### src/rtl/edge_tile_scanner.sv
// edge_tile_scanner: walks a tile-aligned bounding box row-major, one TILE x TILE
// tile per cycle, and streams a per-pixel coverage mask (all edge equations >= 0)
// for each tile on a valid/ready interface. Empty tiles can optionally be skipped.
module edge_tile_scanner #(
  parameter int TILE       = 2,
  parameter int NUM_EDGES  = 3,
  parameter int W_WIDTH    = 32,
  parameter int DX_WIDTH   = 19,
  parameter int DY_WIDTH   = 24,
  parameter int COORD_W    = 8,
  parameter int SKIP_EMPTY = 0
) (
  input  logic                          clk,
  input  logic                          rst_n,
  input  logic                          in_valid,
  output logic                          in_ready,
  input  logic [NUM_EDGES*W_WIDTH-1:0]  in_w,
  input  logic [NUM_EDGES*DX_WIDTH-1:0] in_dx,
  input  logic [NUM_EDGES*DY_WIDTH-1:0] in_dy,
  input  logic [COORD_W-1:0]            in_tiles_x,
  input  logic [COORD_W-1:0]            in_tiles_y,
  output logic                          out_valid,
  input  logic                          out_ready,
  output logic [COORD_W-1:0]            out_tile_x,
  output logic [COORD_W-1:0]            out_tile_y,
  output logic [TILE*TILE-1:0]          out_mask,
  output logic                          out_last,
  output logic                          done,
  output logic                          busy
);

  localparam int MW = TILE * TILE;

  typedef enum logic [1:0] {
    S_IDLE  = 2'd0,
    S_SCAN  = 2'd1,
    S_DRAIN = 2'd2
  } state_t;

  state_t state_q, state_d;

  // primed_q is low during the first SCAN cycle, which is spent registering the
  // per-pixel offset table and tile steps so the evaluation path is a single add.
  logic primed_q, primed_d;

  logic [W_WIDTH-1:0] dx_q       [NUM_EDGES];
  logic [W_WIDTH-1:0] dx_d       [NUM_EDGES];
  logic [W_WIDTH-1:0] dy_q       [NUM_EDGES];
  logic [W_WIDTH-1:0] dy_d       [NUM_EDGES];
  logic [W_WIDTH-1:0] col_step_q [NUM_EDGES];
  logic [W_WIDTH-1:0] col_step_d [NUM_EDGES];
  logic [W_WIDTH-1:0] row_step_q [NUM_EDGES];
  logic [W_WIDTH-1:0] row_step_d [NUM_EDGES];
  logic [W_WIDTH-1:0] w_tile_q   [NUM_EDGES];
  logic [W_WIDTH-1:0] w_tile_d   [NUM_EDGES];
  logic [W_WIDTH-1:0] w_row_q    [NUM_EDGES];
  logic [W_WIDTH-1:0] w_row_d    [NUM_EDGES];
  logic [W_WIDTH-1:0] off_q      [NUM_EDGES][MW];
  logic [W_WIDTH-1:0] off_d      [NUM_EDGES][MW];

  logic [COORD_W-1:0] cx_q, cx_d, cy_q, cy_d;
  logic [COORD_W-1:0] tiles_x_q, tiles_x_d, tiles_y_q, tiles_y_d;
  logic [COORD_W-1:0] out_tile_x_q, out_tile_x_d, out_tile_y_q, out_tile_y_d;
  logic [MW-1:0]      out_mask_q, out_mask_d;
  logic               out_valid_q, out_valid_d;
  logic               out_last_q, out_last_d;
  logic               done_q, done_d;
  logic               busy_q, busy_d;
  logic               in_ready_q, in_ready_d;

  // Sign-extended views of the setup inputs and the combinational coverage test.
  logic [W_WIDTH-1:0]   in_w_e  [NUM_EDGES];
  logic [W_WIDTH-1:0]   in_dx_e [NUM_EDGES];
  logic [W_WIDTH-1:0]   in_dy_e [NUM_EDGES];
  logic [NUM_EDGES-1:0] pix_ok  [MW];
  logic [MW-1:0]        mask_eval;

  logic tile_last;
  logic tile_emit;

  genvar gi, gp;
  generate
    for (gi = 0; gi < NUM_EDGES; gi++) begin : g_edge
      assign in_w_e[gi]  = in_w[gi*W_WIDTH +: W_WIDTH];
      assign in_dx_e[gi] = W_WIDTH'($signed(in_dx[gi*DX_WIDTH +: DX_WIDTH]));
      assign in_dy_e[gi] = W_WIDTH'($signed(in_dy[gi*DY_WIDTH +: DY_WIDTH]));
      for (gp = 0; gp < MW; gp++) begin : g_pix
        logic [W_WIDTH-1:0] pix_sum;
        assign pix_sum          = w_tile_q[gi] + off_q[gi][gp];
        assign pix_ok[gp][gi]   = ~pix_sum[W_WIDTH-1];
      end
    end
    for (gp = 0; gp < MW; gp++) begin : g_mask
      assign mask_eval[gp] = &pix_ok[gp];
    end
  endgenerate

  // Next-state logic: setup capture, tile evaluation/advance and output-stage control.
  always_comb begin
    state_d      = state_q;
    primed_d     = primed_q;
    dx_d         = dx_q;
    dy_d         = dy_q;
    col_step_d   = col_step_q;
    row_step_d   = row_step_q;
    w_tile_d     = w_tile_q;
    w_row_d      = w_row_q;
    off_d        = off_q;
    cx_d         = cx_q;
    cy_d         = cy_q;
    tiles_x_d    = tiles_x_q;
    tiles_y_d    = tiles_y_q;
    out_tile_x_d = out_tile_x_q;
    out_tile_y_d = out_tile_y_q;
    out_mask_d   = out_mask_q;
    out_last_d   = out_last_q;
    // A pending beat leaves the stage when the consumer takes it.
    out_valid_d  = out_valid_q && !out_ready;
    done_d       = 1'b0;
    tile_last    = (cx_q == tiles_x_q) && (cy_q == tiles_y_q);
    tile_emit    = !((SKIP_EMPTY != 0) && (mask_eval == '0));

    case (state_q)
      S_IDLE: begin
        if (in_valid && in_ready_q) begin
          state_d   = S_SCAN;
          primed_d  = 1'b0;
          w_tile_d  = in_w_e;
          w_row_d   = in_w_e;
          dx_d      = in_dx_e;
          dy_d      = in_dy_e;
          cx_d      = '0;
          cy_d      = '0;
          tiles_x_d = in_tiles_x;
          tiles_y_d = in_tiles_y;
        end
      end

      S_SCAN: begin
        if (!primed_q) begin
          primed_d = 1'b1;
          for (int e = 0; e < NUM_EDGES; e++) begin
            col_step_d[e] = dx_q[e] * W_WIDTH'(TILE);
            row_step_d[e] = dy_q[e] * W_WIDTH'(TILE);
            for (int p = 0; p < MW; p++) begin
              off_d[e][p] = W_WIDTH'(p % TILE) * dx_q[e] + W_WIDTH'(p / TILE) * dy_q[e];
            end
          end
        end else if (!out_valid_q || out_ready) begin
          // Evaluation only happens when the stage is empty or draining this cycle,
          // so a skipped final tile never has an earlier beat left to tag as last.
          if (tile_emit) begin
            out_valid_d  = 1'b1;
            out_tile_x_d = cx_q;
            out_tile_y_d = cy_q;
            out_mask_d   = mask_eval;
            out_last_d   = tile_last;
          end
          if (cx_q < tiles_x_q) begin
            for (int e = 0; e < NUM_EDGES; e++) begin
              w_tile_d[e] = w_tile_q[e] + col_step_q[e];
            end
            cx_d = cx_q + COORD_W'(1);
          end else begin
            for (int e = 0; e < NUM_EDGES; e++) begin
              w_row_d[e]  = w_row_q[e] + row_step_q[e];
              w_tile_d[e] = w_row_q[e] + row_step_q[e];
            end
            cx_d = '0;
            cy_d = cy_q + COORD_W'(1);
          end
          if (tile_last) begin
            state_d = S_DRAIN;
          end
        end
      end

      S_DRAIN: begin
        if (!out_valid_q || out_ready) begin
          out_valid_d = 1'b0;
          state_d     = S_IDLE;
          done_d      = 1'b1;
        end
      end

      default: state_d = S_IDLE;
    endcase

    busy_d     = (state_d != S_IDLE);
    in_ready_d = (state_d == S_IDLE);
  end

  // State and output registers with synchronous active-low reset.
  always_ff @(posedge clk) begin
    if (!rst_n) begin
      state_q      <= S_IDLE;
      primed_q     <= 1'b0;
      for (int e = 0; e < NUM_EDGES; e++) begin
        dx_q[e]       <= '0;
        dy_q[e]       <= '0;
        col_step_q[e] <= '0;
        row_step_q[e] <= '0;
        w_tile_q[e]   <= '0;
        w_row_q[e]    <= '0;
        for (int p = 0; p < MW; p++) begin
          off_q[e][p] <= '0;
        end
      end
      cx_q         <= '0;
      cy_q         <= '0;
      tiles_x_q    <= '0;
      tiles_y_q    <= '0;
      out_tile_x_q <= '0;
      out_tile_y_q <= '0;
      out_mask_q   <= '0;
      out_valid_q  <= 1'b0;
      out_last_q   <= 1'b0;
      done_q       <= 1'b0;
      busy_q       <= 1'b0;
      in_ready_q   <= 1'b1;
    end else begin
      state_q      <= state_d;
      primed_q     <= primed_d;
      dx_q         <= dx_d;
      dy_q         <= dy_d;
      col_step_q   <= col_step_d;
      row_step_q   <= row_step_d;
      w_tile_q     <= w_tile_d;
      w_row_q      <= w_row_d;
      off_q        <= off_d;
      cx_q         <= cx_d;
      cy_q         <= cy_d;
      tiles_x_q    <= tiles_x_d;
      tiles_y_q    <= tiles_y_d;
      out_tile_x_q <= out_tile_x_d;
      out_tile_y_q <= out_tile_y_d;
      out_mask_q   <= out_mask_d;
      out_valid_q  <= out_valid_d;
      out_last_q   <= out_last_d;
      done_q       <= done_d;
      busy_q       <= busy_d;
      in_ready_q   <= in_ready_d;
    end
  end

  assign in_ready   = in_ready_q;
  assign out_valid  = out_valid_q;
  assign out_tile_x = out_tile_x_q;
  assign out_tile_y = out_tile_y_q;
  assign out_mask   = out_mask_q;
  assign out_last   = out_last_q;
  assign done       = done_q;
  assign busy       = busy_q;

endmodule

### config.mk
export PLATFORM = asap7
export DESIGN_NAME = edge_tile_scanner
export DESIGN_NICKNAME = d
export VERILOG_FILES = /design/src/rtl/edge_tile_scanner.sv
export SDC_FILE = /design/constraint.sdc
export NUM_CORES = 2
export LEC_CHECK = 0
export ABC_CLOCK_PERIOD_IN_PS = 915
export BUFFER_PORTS_ARGS = -buffer_cell BUFx3_ASAP7_75t_R
export CAP_MARGIN = 10
export CELL_PAD_IN_SITES_DETAIL_PLACEMENT = 0
export CELL_PAD_IN_SITES_GLOBAL_PLACEMENT = 2
export CORE_MARGIN = 0.75
export CORE_UTILIZATION = 28
export CORNER = BC
export DETAILED_ROUTE_END_ITERATION = 12
export PLACE_DENSITY_LB_ADDON = 0.05
export SKIP_LAST_GASP = 1
export SLEW_MARGIN = 20
export SYNTH_ARGS = -nofsm -noshare
export SYNTH_HDL_FRONTEND = slang
export SYNTH_SLANG_ARGS = --single-unit
### constraint.sdc
# times in ps, capacitances in fF
create_clock -name clk -period 915 [get_ports clk]
set_input_delay 274.5 -clock clk [delete_from_list [all_inputs] [get_ports clk]]
set_output_delay 274.5 -clock clk [all_outputs]
set_load 5 [all_outputs]
### asap7_excerpts/config.mk
# From asap7/config.mk (excerpt)
# The design's config.mk overrides what is set with ?=.
export DONT_USE_CELLS          = *x1p*_ASAP7* *xp*_ASAP7*
export DONT_USE_CELLS          += SDF* ICG*
export IO_PLACER_H             ?= M4
export IO_PLACER_V             ?= M5
export MIN_ROUTING_LAYER       ?= M2
export MIN_CLK_ROUTING_LAYER   ?= M4
export MAX_ROUTING_LAYER       ?= M7
### asap7_excerpts/tech.lef
# From asap7/lef/asap7_tech_1x_201209.lef (excerpt)
LAYER M2
  TYPE ROUTING ;
  DIRECTION HORIZONTAL ;
  WIDTH 0.018 ;
  PITCH 0.045 0.036 ;
END M2
LAYER M3
  TYPE ROUTING ;
  DIRECTION VERTICAL ;
  PITCH 0.036 ;
  WIDTH 0.018 ;
END M3
LAYER M4
  TYPE ROUTING ;
  DIRECTION HORIZONTAL ;
  PITCH 0.048 ;
  WIDTH 0.024 ;
END M4
LAYER M5
  TYPE ROUTING ;
  DIRECTION VERTICAL ;
  PITCH 0.048 ;
  WIDTH 0.024 ;
END M5
LAYER M6
  TYPE ROUTING ;
  DIRECTION HORIZONTAL ;
  PITCH 0.064 ;
  WIDTH 0.032 ;
END M6
LAYER M7
  TYPE ROUTING ;
  DIRECTION VERTICAL ;
  PITCH 0.064 ;
  WIDTH 0.032 ;
  TYPE ROUTING ;
  DIRECTION VERTICAL ;
END M7
# From asap7/lef/asap7sc7p5t_28_R_1x_220121a.lef (excerpt)
SITE asap7sc7p5t
  CLASS CORE ;
  SIZE 0.054 BY 0.270 ;
END asap7sc7p5t
### asap7_excerpts/setRC.tcl
# From asap7/setRC.tcl (excerpt)
# Resistance in kohm and capacitance in fF, per um of wire. Final timing uses extracted values instead.
set_layer_rc -layer M2 -resistance 4.62311E-02 -capacitance 1.84542E-01
set_layer_rc -layer M3 -resistance 3.63251E-02 -capacitance 1.53955E-01
set_layer_rc -layer M4 -resistance 2.03083E-02 -capacitance 1.89434E-01
set_layer_rc -layer M5 -resistance 1.93005E-02 -capacitance 1.71593E-01
set_layer_rc -layer M6 -resistance 1.18619E-02 -capacitance 1.76146E-01
set_layer_rc -layer M7 -resistance 1.25311E-02 -capacitance 1.47030E-01
set_wire_rc -signal -resistance 3.23151E-02 -capacitance 1.73323E-01
set_wire_rc -clock -resistance 5.13971E-02 -capacitance 1.44549E-01
### asap7_excerpts/cells.lib
/* Parts of the Liberty data used for synthesis and timing (excerpt, values as in the source). It
   holds, for a selection of cell families, the type with the most total area after synthesis. Some
   cells of the worst setup path after layout are included. Delay tables are given for some arcs of
   that path. Units and nominal conditions, the same in each file, are given once. Other cells,
   attributes and tables are omitted. */
/* asap7/lib/NLDM/asap7sc7p5t_INVBUF_RVT_FF_nldm_220122.lib.gz */
library (asap7sc7p5t_INVBUF_RVT_FF_nldm_211120) {
  delay_model : table_lookup;
  capacitive_load_unit (1,ff);
  leakage_power_unit : "1pW";
  time_unit : "1ps";
  voltage_unit : "1V";
  input_threshold_pct_fall : 50;
  input_threshold_pct_rise : 50;
  nom_temperature : 0;
  nom_voltage : 0.77;
  output_threshold_pct_fall : 50;
  output_threshold_pct_rise : 50;
  slew_lower_threshold_pct_fall : 10;
  slew_lower_threshold_pct_rise : 10;
  slew_upper_threshold_pct_fall : 90;
  slew_upper_threshold_pct_rise : 90;
  operating_conditions (PVT_0P77V_0C) {
    process : 1;
    temperature : 0;
    voltage : 0.77;
  }
  lu_table_template (delay_template_7x7_x1) {
    variable_1 : input_net_transition;
    variable_2 : total_output_net_capacitance;
  }
  cell (BUFx3_ASAP7_75t_R) {
    area : 0.08748;
    pin (Y) {
      direction : output;
      function : "A";
      timing () {
        related_pin : "A";
        timing_sense : positive_unate;
        timing_type : combinational;
        cell_fall (delay_template_7x7_x1) {
          index_1 ("5, 10, 20, 40, 80, 160, 320");
          index_2 ("1.44, 2.88, 5.76, 11.52, 23.04, 46.08, 92.16");
          values ( \
            "12.1753, 13.7857, 16.5021, 21.2998, 30.376, 48.2728, 83.9723", \
            "13.7892, 15.4008, 18.1104, 22.91, 31.9999, 49.9048, 85.5989", \
            "16.8735, 18.4813, 21.196, 26.0084, 35.091, 52.977, 88.6855", \
            "21.4569, 23.1935, 26.0286, 30.9357, 40.0614, 57.9568, 93.6266", \
            "27.9178, 29.7985, 32.795, 37.8172, 47.0131, 64.9496, 100.498", \
            "36.7644, 38.8452, 42.1467, 47.4446, 56.6964, 74.5096, 110.114", \
            "49.6091, 51.953, 55.6697, 61.3955, 71.0156, 88.8578, 124.479" \
          );
        }
      }
    }
    pin (A) {
      direction : input;
      capacitance : 0.693513;
    }
  }
}
/* asap7/lib/NLDM/asap7sc7p5t_OA_RVT_FF_nldm_211120.lib.gz */
library (asap7sc7p5t_OA_RVT_FF_nldm_211120) {
  cell (OA211x2_ASAP7_75t_R) {
    area : 0.11664;
    leakage_power () {
      value : 109.87;
    }
    pin (Y) {
      direction : output;
      function : "(A1 * B * C) + (A2 * B * C)";
    }
    pin (A1) {
      direction : input;
      capacitance : 0.541166;
    }
    pin (A2) {
      direction : input;
      capacitance : 0.570419;
    }
    pin (B) {
      direction : input;
      capacitance : 0.437017;
    }
    pin (C) {
      direction : input;
      capacitance : 0.447261;
    }
  }
}
/* asap7/lib/NLDM/asap7sc7p5t_SIMPLE_RVT_FF_nldm_211120.lib.gz */
library (asap7sc7p5t_SIMPLE_RVT_FF_nldm_250407) {
  lu_table_template (delay_template_7x7) {
    variable_1 : input_net_transition;
    variable_2 : total_output_net_capacitance;
  }
  cell (AND2x2_ASAP7_75t_R) {
    area : 0.08748;
    pin (Y) {
      direction : output;
      function : "(A * B)";
      timing () {
        related_pin : "A";
        timing_sense : positive_unate;
        timing_type : combinational;
        cell_fall (delay_template_7x7) {
          index_1 ("5, 10, 20, 40, 80, 160, 320");
          index_2 ("1.44, 2.88, 5.76, 11.52, 23.04, 46.08, 92.16");
          values ( \
            "14.7889, 17.0451, 20.8803, 27.86, 41.3652, 68.1907, 121.715", \
            "16.4898, 18.7461, 22.5859, 29.5735, 43.0813, 69.8785, 123.438", \
            "19.8157, 22.0731, 25.917, 32.9184, 46.4411, 73.2667, 126.787", \
            "25.0816, 27.4386, 31.3662, 38.4146, 51.9648, 78.7589, 132.277", \
            "32.54, 35.0937, 39.1746, 46.3279, 59.9448, 86.7175, 140.217", \
            "43.3031, 46.1448, 50.5439, 57.8752, 71.442, 98.2539, 151.8", \
            "59.4116, 62.6412, 67.507, 75.2738, 89.032, 115.719, 169.205" \
          );
        }
      }
    }
    pin (A) {
      direction : input;
      capacitance : 0.565527;
    }
    pin (B) {
      direction : input;
      capacitance : 0.577011;
    }
  }
  cell (XNOR2x2_ASAP7_75t_R) {
    area : 0.16038;
    cell_leakage_power : 154.365;
    leakage_power () {
      value : 154.365;
    }
    pin (Y) {
      direction : output;
      function : "(A * B) + (!A * !B)";
    }
    pin (A) {
      direction : input;
      capacitance : 1.08224;
    }
    pin (B) {
      direction : input;
      capacitance : 1.01434;
    }
  }
}
/* asap7/lib/NLDM/asap7sc7p5t_SEQ_RVT_FF_nldm_220123.lib */
library (asap7sc7p5t_SEQ_RVT_FF_nldm_220123) {
  cell (DFFHQNx1_ASAP7_75t_R) {
    area : 0.2916;
    leakage_power () {
      value : 150.698;
    }
    pin (QN) {
      direction : output;
      function : "IQN";
    }
    pin (CLK) {
      direction : input;
      capacitance : 0.52201;
    }
    pin (D) {
      direction : input;
      capacitance : 0.62135;
    }
    ff (IQN,IQNN) {
      clocked_on : "CLK";
      next_state : "!D";
    }
  }
}
Cells and area after synthesis, for the excerpt's cell types
- instances and area (cell ; number ; area (µm²)):
    DFFHQNx1 ; 585 ; 170.586
    OA211x2 ; 553 ; 64.502
    XNOR2x2 ; 329 ; 52.765
    AND2x2 ; 194 ; 16.971
    BUFx3 ; 50 ; 4.374
    types not in the excerpt (47) ; 3824 ; 380.436
    all cells ; 5535 ; 689.634

Worst setup path after layout, arc by arc
Extracted parasitics: loads include the wires, and delays are computed at the effective capacitance, not at the whole load.
- path kind: input -> register
- arrival at the input port: 274.5 ps
- arcs (cell ; arc ; transitions ; wire delay to the input (ps) ; slew at the input (ps) ; output load (fF) ; arc delay (ps) ; arrival at the output (ps)):
    BUFx3 ; A to Y ; fall to fall ; 0.1 ; 0.2 ; 1.23 ; 10.3 ; 284.9
    NOR2x1 ; B to Y ; fall to rise ; 0.1 ; 5.5 ; 2.26 ; 10.1 ; 295.1
    INVx1 ; A to Y ; rise to fall ; 0.2 ; 18.1 ; 14.33 ; 35.5 ; 330.9
    NAND2x1 ; A to Y ; fall to rise ; 10.0 ; 85.4 ; 15.13 ; 70.7 ; 411.6
    NAND2x2 ; B to Y ; rise to fall ; 5.8 ; 112.8 ; 31.05 ; 58.3 ; 475.6
    AND2x2 ; A to Y ; fall to fall ; 4.6 ; 104.6 ; 59.05 ; 97.7 ; 577.9
    BUFx3 ; A to Y ; fall to fall ; 5.0 ; 167.8 ; 23.41 ; 52.8 ; 635.7
    OA21x2 ; B to Y ; fall to fall ; 11.8 ; 60.3 ; 2.21 ; 26.1 ; 673.6
    NOR2x1 ; B to Y ; fall to rise ; 0.1 ; 13.0 ; 0.80 ; 8.1 ; 681.9
    OA21x2 ; A1 to Y ; rise to rise ; 0.1 ; 12.6 ; 0.71 ; 16.7 ; 698.6
- arrival time: 698.7 ps
- required time: 983.6 ps
- setup slack: 284.9 ps

==> parameters.txt <==
Parameter                              Value

STA
  Remaining max-slew budget at the tightest pin    26.17%
  Setup skew after layout    13.11 ps
  Setup-failing EPs final    0
  Achievable Freq    1587 MHz
  Hold Vio Cnt, Final    0
  Min Tclk post-route    630.1 ps
  Unrepaired setup endpoints after global routing    false
  Fin. max-slew vios    0
  Final clock period utilization by the worst path    68.87%
  Setup TNS after final layout    0 ps
  Slew at the pin with the worst max-slew slack    236.2 ps

Synth
  Cell types occupying the most area after synthesis    DFFHQNx1_ASAP7_75t_R (25%), OA211x2_ASAP7_75t_R (9.4%), XNOR2x2_ASAP7_75t_R (7.7%), NAND2x1_ASAP7_75t_R (7.0%), XOR2x2_ASAP7_75t_R (5.5%)
  Top post-synthesis cells by count    DFFHQNx1_ASAP7_75t_R (585), OA211x2_ASAP7_75t_R (553), NAND2x1_ASAP7_75t_R (550), BUFx2_ASAP7_75t_R (427), INVx1_ASAP7_75t_R (392)
  Number of distinct library cell variants in the gate-level netlist after synthesis    52
  Portion of the post-synthesis area used by sequential elements    24.74%
  Synthesized Nets    5792
  Primary FF master, synth    DFFHQNx1_ASAP7_75t_R
  Total of warnings raised by yosys    1
  Area share of the largest cell type after synthesis    24.74%
  Leading cell type by number of instances after synthesis    DFFHQNx1_ASAP7_75t_R
  Mean instance size in the synthesized netlist    0.1246 um^2
  Number of register bits inferred by synthesis    585
  Area leader, netlist    DFFHQNx1_ASAP7_75t_R
  Cells after synthesis    5535
  Fraction of registers with async set or reset after synthesis    0%
  Synth Cell Area    689.6 um^2

Route
  Iteration-0 DRC count of the detailed router    1049
  Routed length per placed instance    3.743 um
  Aggregate routed wire length    21990 um
  Post-DRT Antenna Nets    0
  Remaining design rule violation count    0
  TritonRoute pass-1 iters    4
  Detailed-route vias per instance    8.572
  Routed via count    50350

Critical path
  Cells along the critical path    BUFx3, NOR2x1, INVx1, NAND2x1, NAND2x2, AND2x2, BUFx3, OA21x2, NOR2x1, OA21x2
  Slowest CP cell    AND2x2_ASAP7_75t_R
  Startpoint Class    input pin
  Worst-path fanout max    52
  Critical path class    in -> reg
  Launch instance of the worst register-to-register path    state_q[1]$_SDFF_PN0_
  Data required time at the worst endpoint    984 ps
  Data arrival time of the critical path    699 ps
  Element type at the critical path end    register
  Worst Path Buf+Inv    3
  Family with the most delay on the worst path    simple AND/OR/NAND/NOR gates
  Worst setup path start    out_ready
  Worst stage delay on the critical path    98 ps

Power and ir drop
  PnR Total Power    3.699 mW
  Power per unit of standard cell area    5162 nW/um^2
  Leakage    507.7 nW
  Maximum resistive drop on vdd    0.001807 V

Place
  Placed inst area    692.5 um^2
  Final GP Congestion    0.5544
  Post-detail-place hpwl    16110 um
  Buffers added on ports    269

Clock tree
  Post-CTS Resized    0
  Total clock buffers created by CTS    40
  Worst-skew pair later-pin latency    83 ps
  Number of buffers inserted by hold repair at cts    0
  Post-CTS Setup Bufs    0
  Buffers from clock root to sink, at most    3
  CTS tree    built
  Clock sink count    585
  Clock slew at the register clock pins of the worst setup and hold paths    13 ps
  Maximum level of the CTS H-tree    2
  Root buffer cell    BUFx16f_ASAP7_75t_R

Cells and area
  Antenna diode instance count    0
  Synth-to-Final Area Change    3.905%
  Share of layout cells above drive strength 1    48.76%
  Final std cell area, no fill    716.6 um^2
  Number of nets in the finished design    5644

GRT
  Wire length of the first global-routing pass    30560 um
  Maximum number of pins on one net before global-route repair    123
  Via count of the first global-routing pass    44830
  Global-route congestion overflow total    0
  Total track usage    9.715%

Die
  Area of the die    2614 um^2
  Number of rows in the core area    183
  Vertical extent of the die    51.13 um
  Boundary Pins    270
  Floorplan core area    2449 um^2
  Horizontal die dimension    51.13 um
  Effective utilization at floorplan    28.16%

Outcome
  Status    finished, final reports clean

Hold path
  Hold Startpoint    off_q[147]$_SDFFE_PN0P_
  Worst min path class    reg -> reg

Flow run
  # Max-Cap Violations    0
## metal layers
metal  GRT usage (%)  vias to the layer above  wire length (um)
M1                 -                    19030                 -
M2             24.24                    29560             10050
M3             20.25                     1526             10830
M4             1.495                      232               849
M5            0.8903                        0               264
M6                 0                        0                 0
M7                 0                        -                 0
## per-stage QoR
step / std cells / utilization, % / worst slack [ps] / hold slack (ps)
floorplan: 5535 / - / 440.1 / 36.54
global placement: 5799 / 28.26 / 211.3 / 38.33
detailed placement: 5800 / 28.27 / 205.7 / 38.68
CTS: 5871 / 29.22 / 303.1 / 39.07
global route: 5874 / 29.26 / 276.2 / 39.70
finish: 5874 / 29.26 / 284.9 / 38.72
## sequential cells by signal (all words and copies together) (netlist names), 38 cells and up
| register | flops |
|---|---|
| off_q | 118 |
| w_row_q | 96 |
| w_tile_q | 96 |
| dy_q | 72 |
| dx_q | 57 |
| row_step_q | 48 |
| col_step_q | 38 |
## final timing paths
check                           cells after the start                 endpoint  slack [ps]
worst max-delay path                               10     cy_q[7]$_SDFFE_PN0P_         285
worst max register to register                      9     cy_q[7]$_SDFFE_PN0P_         426
worst min-delay path                                1  off_q[147]$_SDFFE_PN0P_          39
worst min register to register                      1  off_q[147]$_SDFFE_PN0P_          39
## final cells by class
cell class | instances | area [um^2]
clock buffers | 60 | 21.11
clock inverters | 11 | 1.954
fillers | 11410 | 1733
inverters | 395 | 17.32
multi-input cells | 4051 | 463.0
flip-flops and latches | 585 | 170.6
well taps | 458 | 13.36
repair buffers | 314 | 29.19
## cells in the final DEF (no fill, tap or decap), types with 23 or more instances in the layout
| cell type | count |
|---|---|
| AND2x2_ASAP7_75t_R | 193 |
| AND3x1_ASAP7_75t_R | 83 |
| AND4x1_ASAP7_75t_R | 83 |
| AO21x1_ASAP7_75t_R | 343 |
| AO221x1_ASAP7_75t_R | 54 |
| AO22x1_ASAP7_75t_R | 34 |
| AOI21x1_ASAP7_75t_R | 60 |
| BUFx24_ASAP7_75t_R | 40 |
| BUFx3_ASAP7_75t_R | 297 |
| DFFHQNx1_ASAP7_75t_R | 584 |
| INVx1_ASAP7_75t_R | 392 |
| MAJx2_ASAP7_75t_R | 184 |
| NAND2x1_ASAP7_75t_R | 547 |
| NOR2x1_ASAP7_75t_R | 88 |
| OA211x2_ASAP7_75t_R | 553 |
| OA21x2_ASAP7_75t_R | 340 |
| OA22x2_ASAP7_75t_R | 90 |
| OA31x2_ASAP7_75t_R | 23 |
| OAI21x1_ASAP7_75t_R | 82 |
| OAI22x1_ASAP7_75t_R | 27 |
| OR2x2_ASAP7_75t_R | 239 |
| OR3x1_ASAP7_75t_R | 161 |
| OR4x1_ASAP7_75t_R | 77 |
| OR5x1_ASAP7_75t_R | 32 |
| XNOR2x2_ASAP7_75t_R | 329 |
| XOR2x2_ASAP7_75t_R | 238 |
## power breakdown
group | switching, mW | internal (mW)
Sequential | 0.242 | 1.12
Clock | 0.430 | 0.697
Combinational | 0.537 | 0.678
## cell families (layout without fill, tap and decap cells)
group | count (synthesis) | after routing | share of synthesized area, %
xor gates and xnor gates | 584 | 584 | 13.62
DFF | 585 | 585 | 24.74
adders and majority gates | 196 | 196 | 3.856
and+or+nand+nor | 1550 | 1550 | 20.47
buffers and inverters | 899 | 780 | 8.184
AOI/OAI and AO/OA | 1721 | 1721 | 29.13
(Power assumes the default switching activity.)
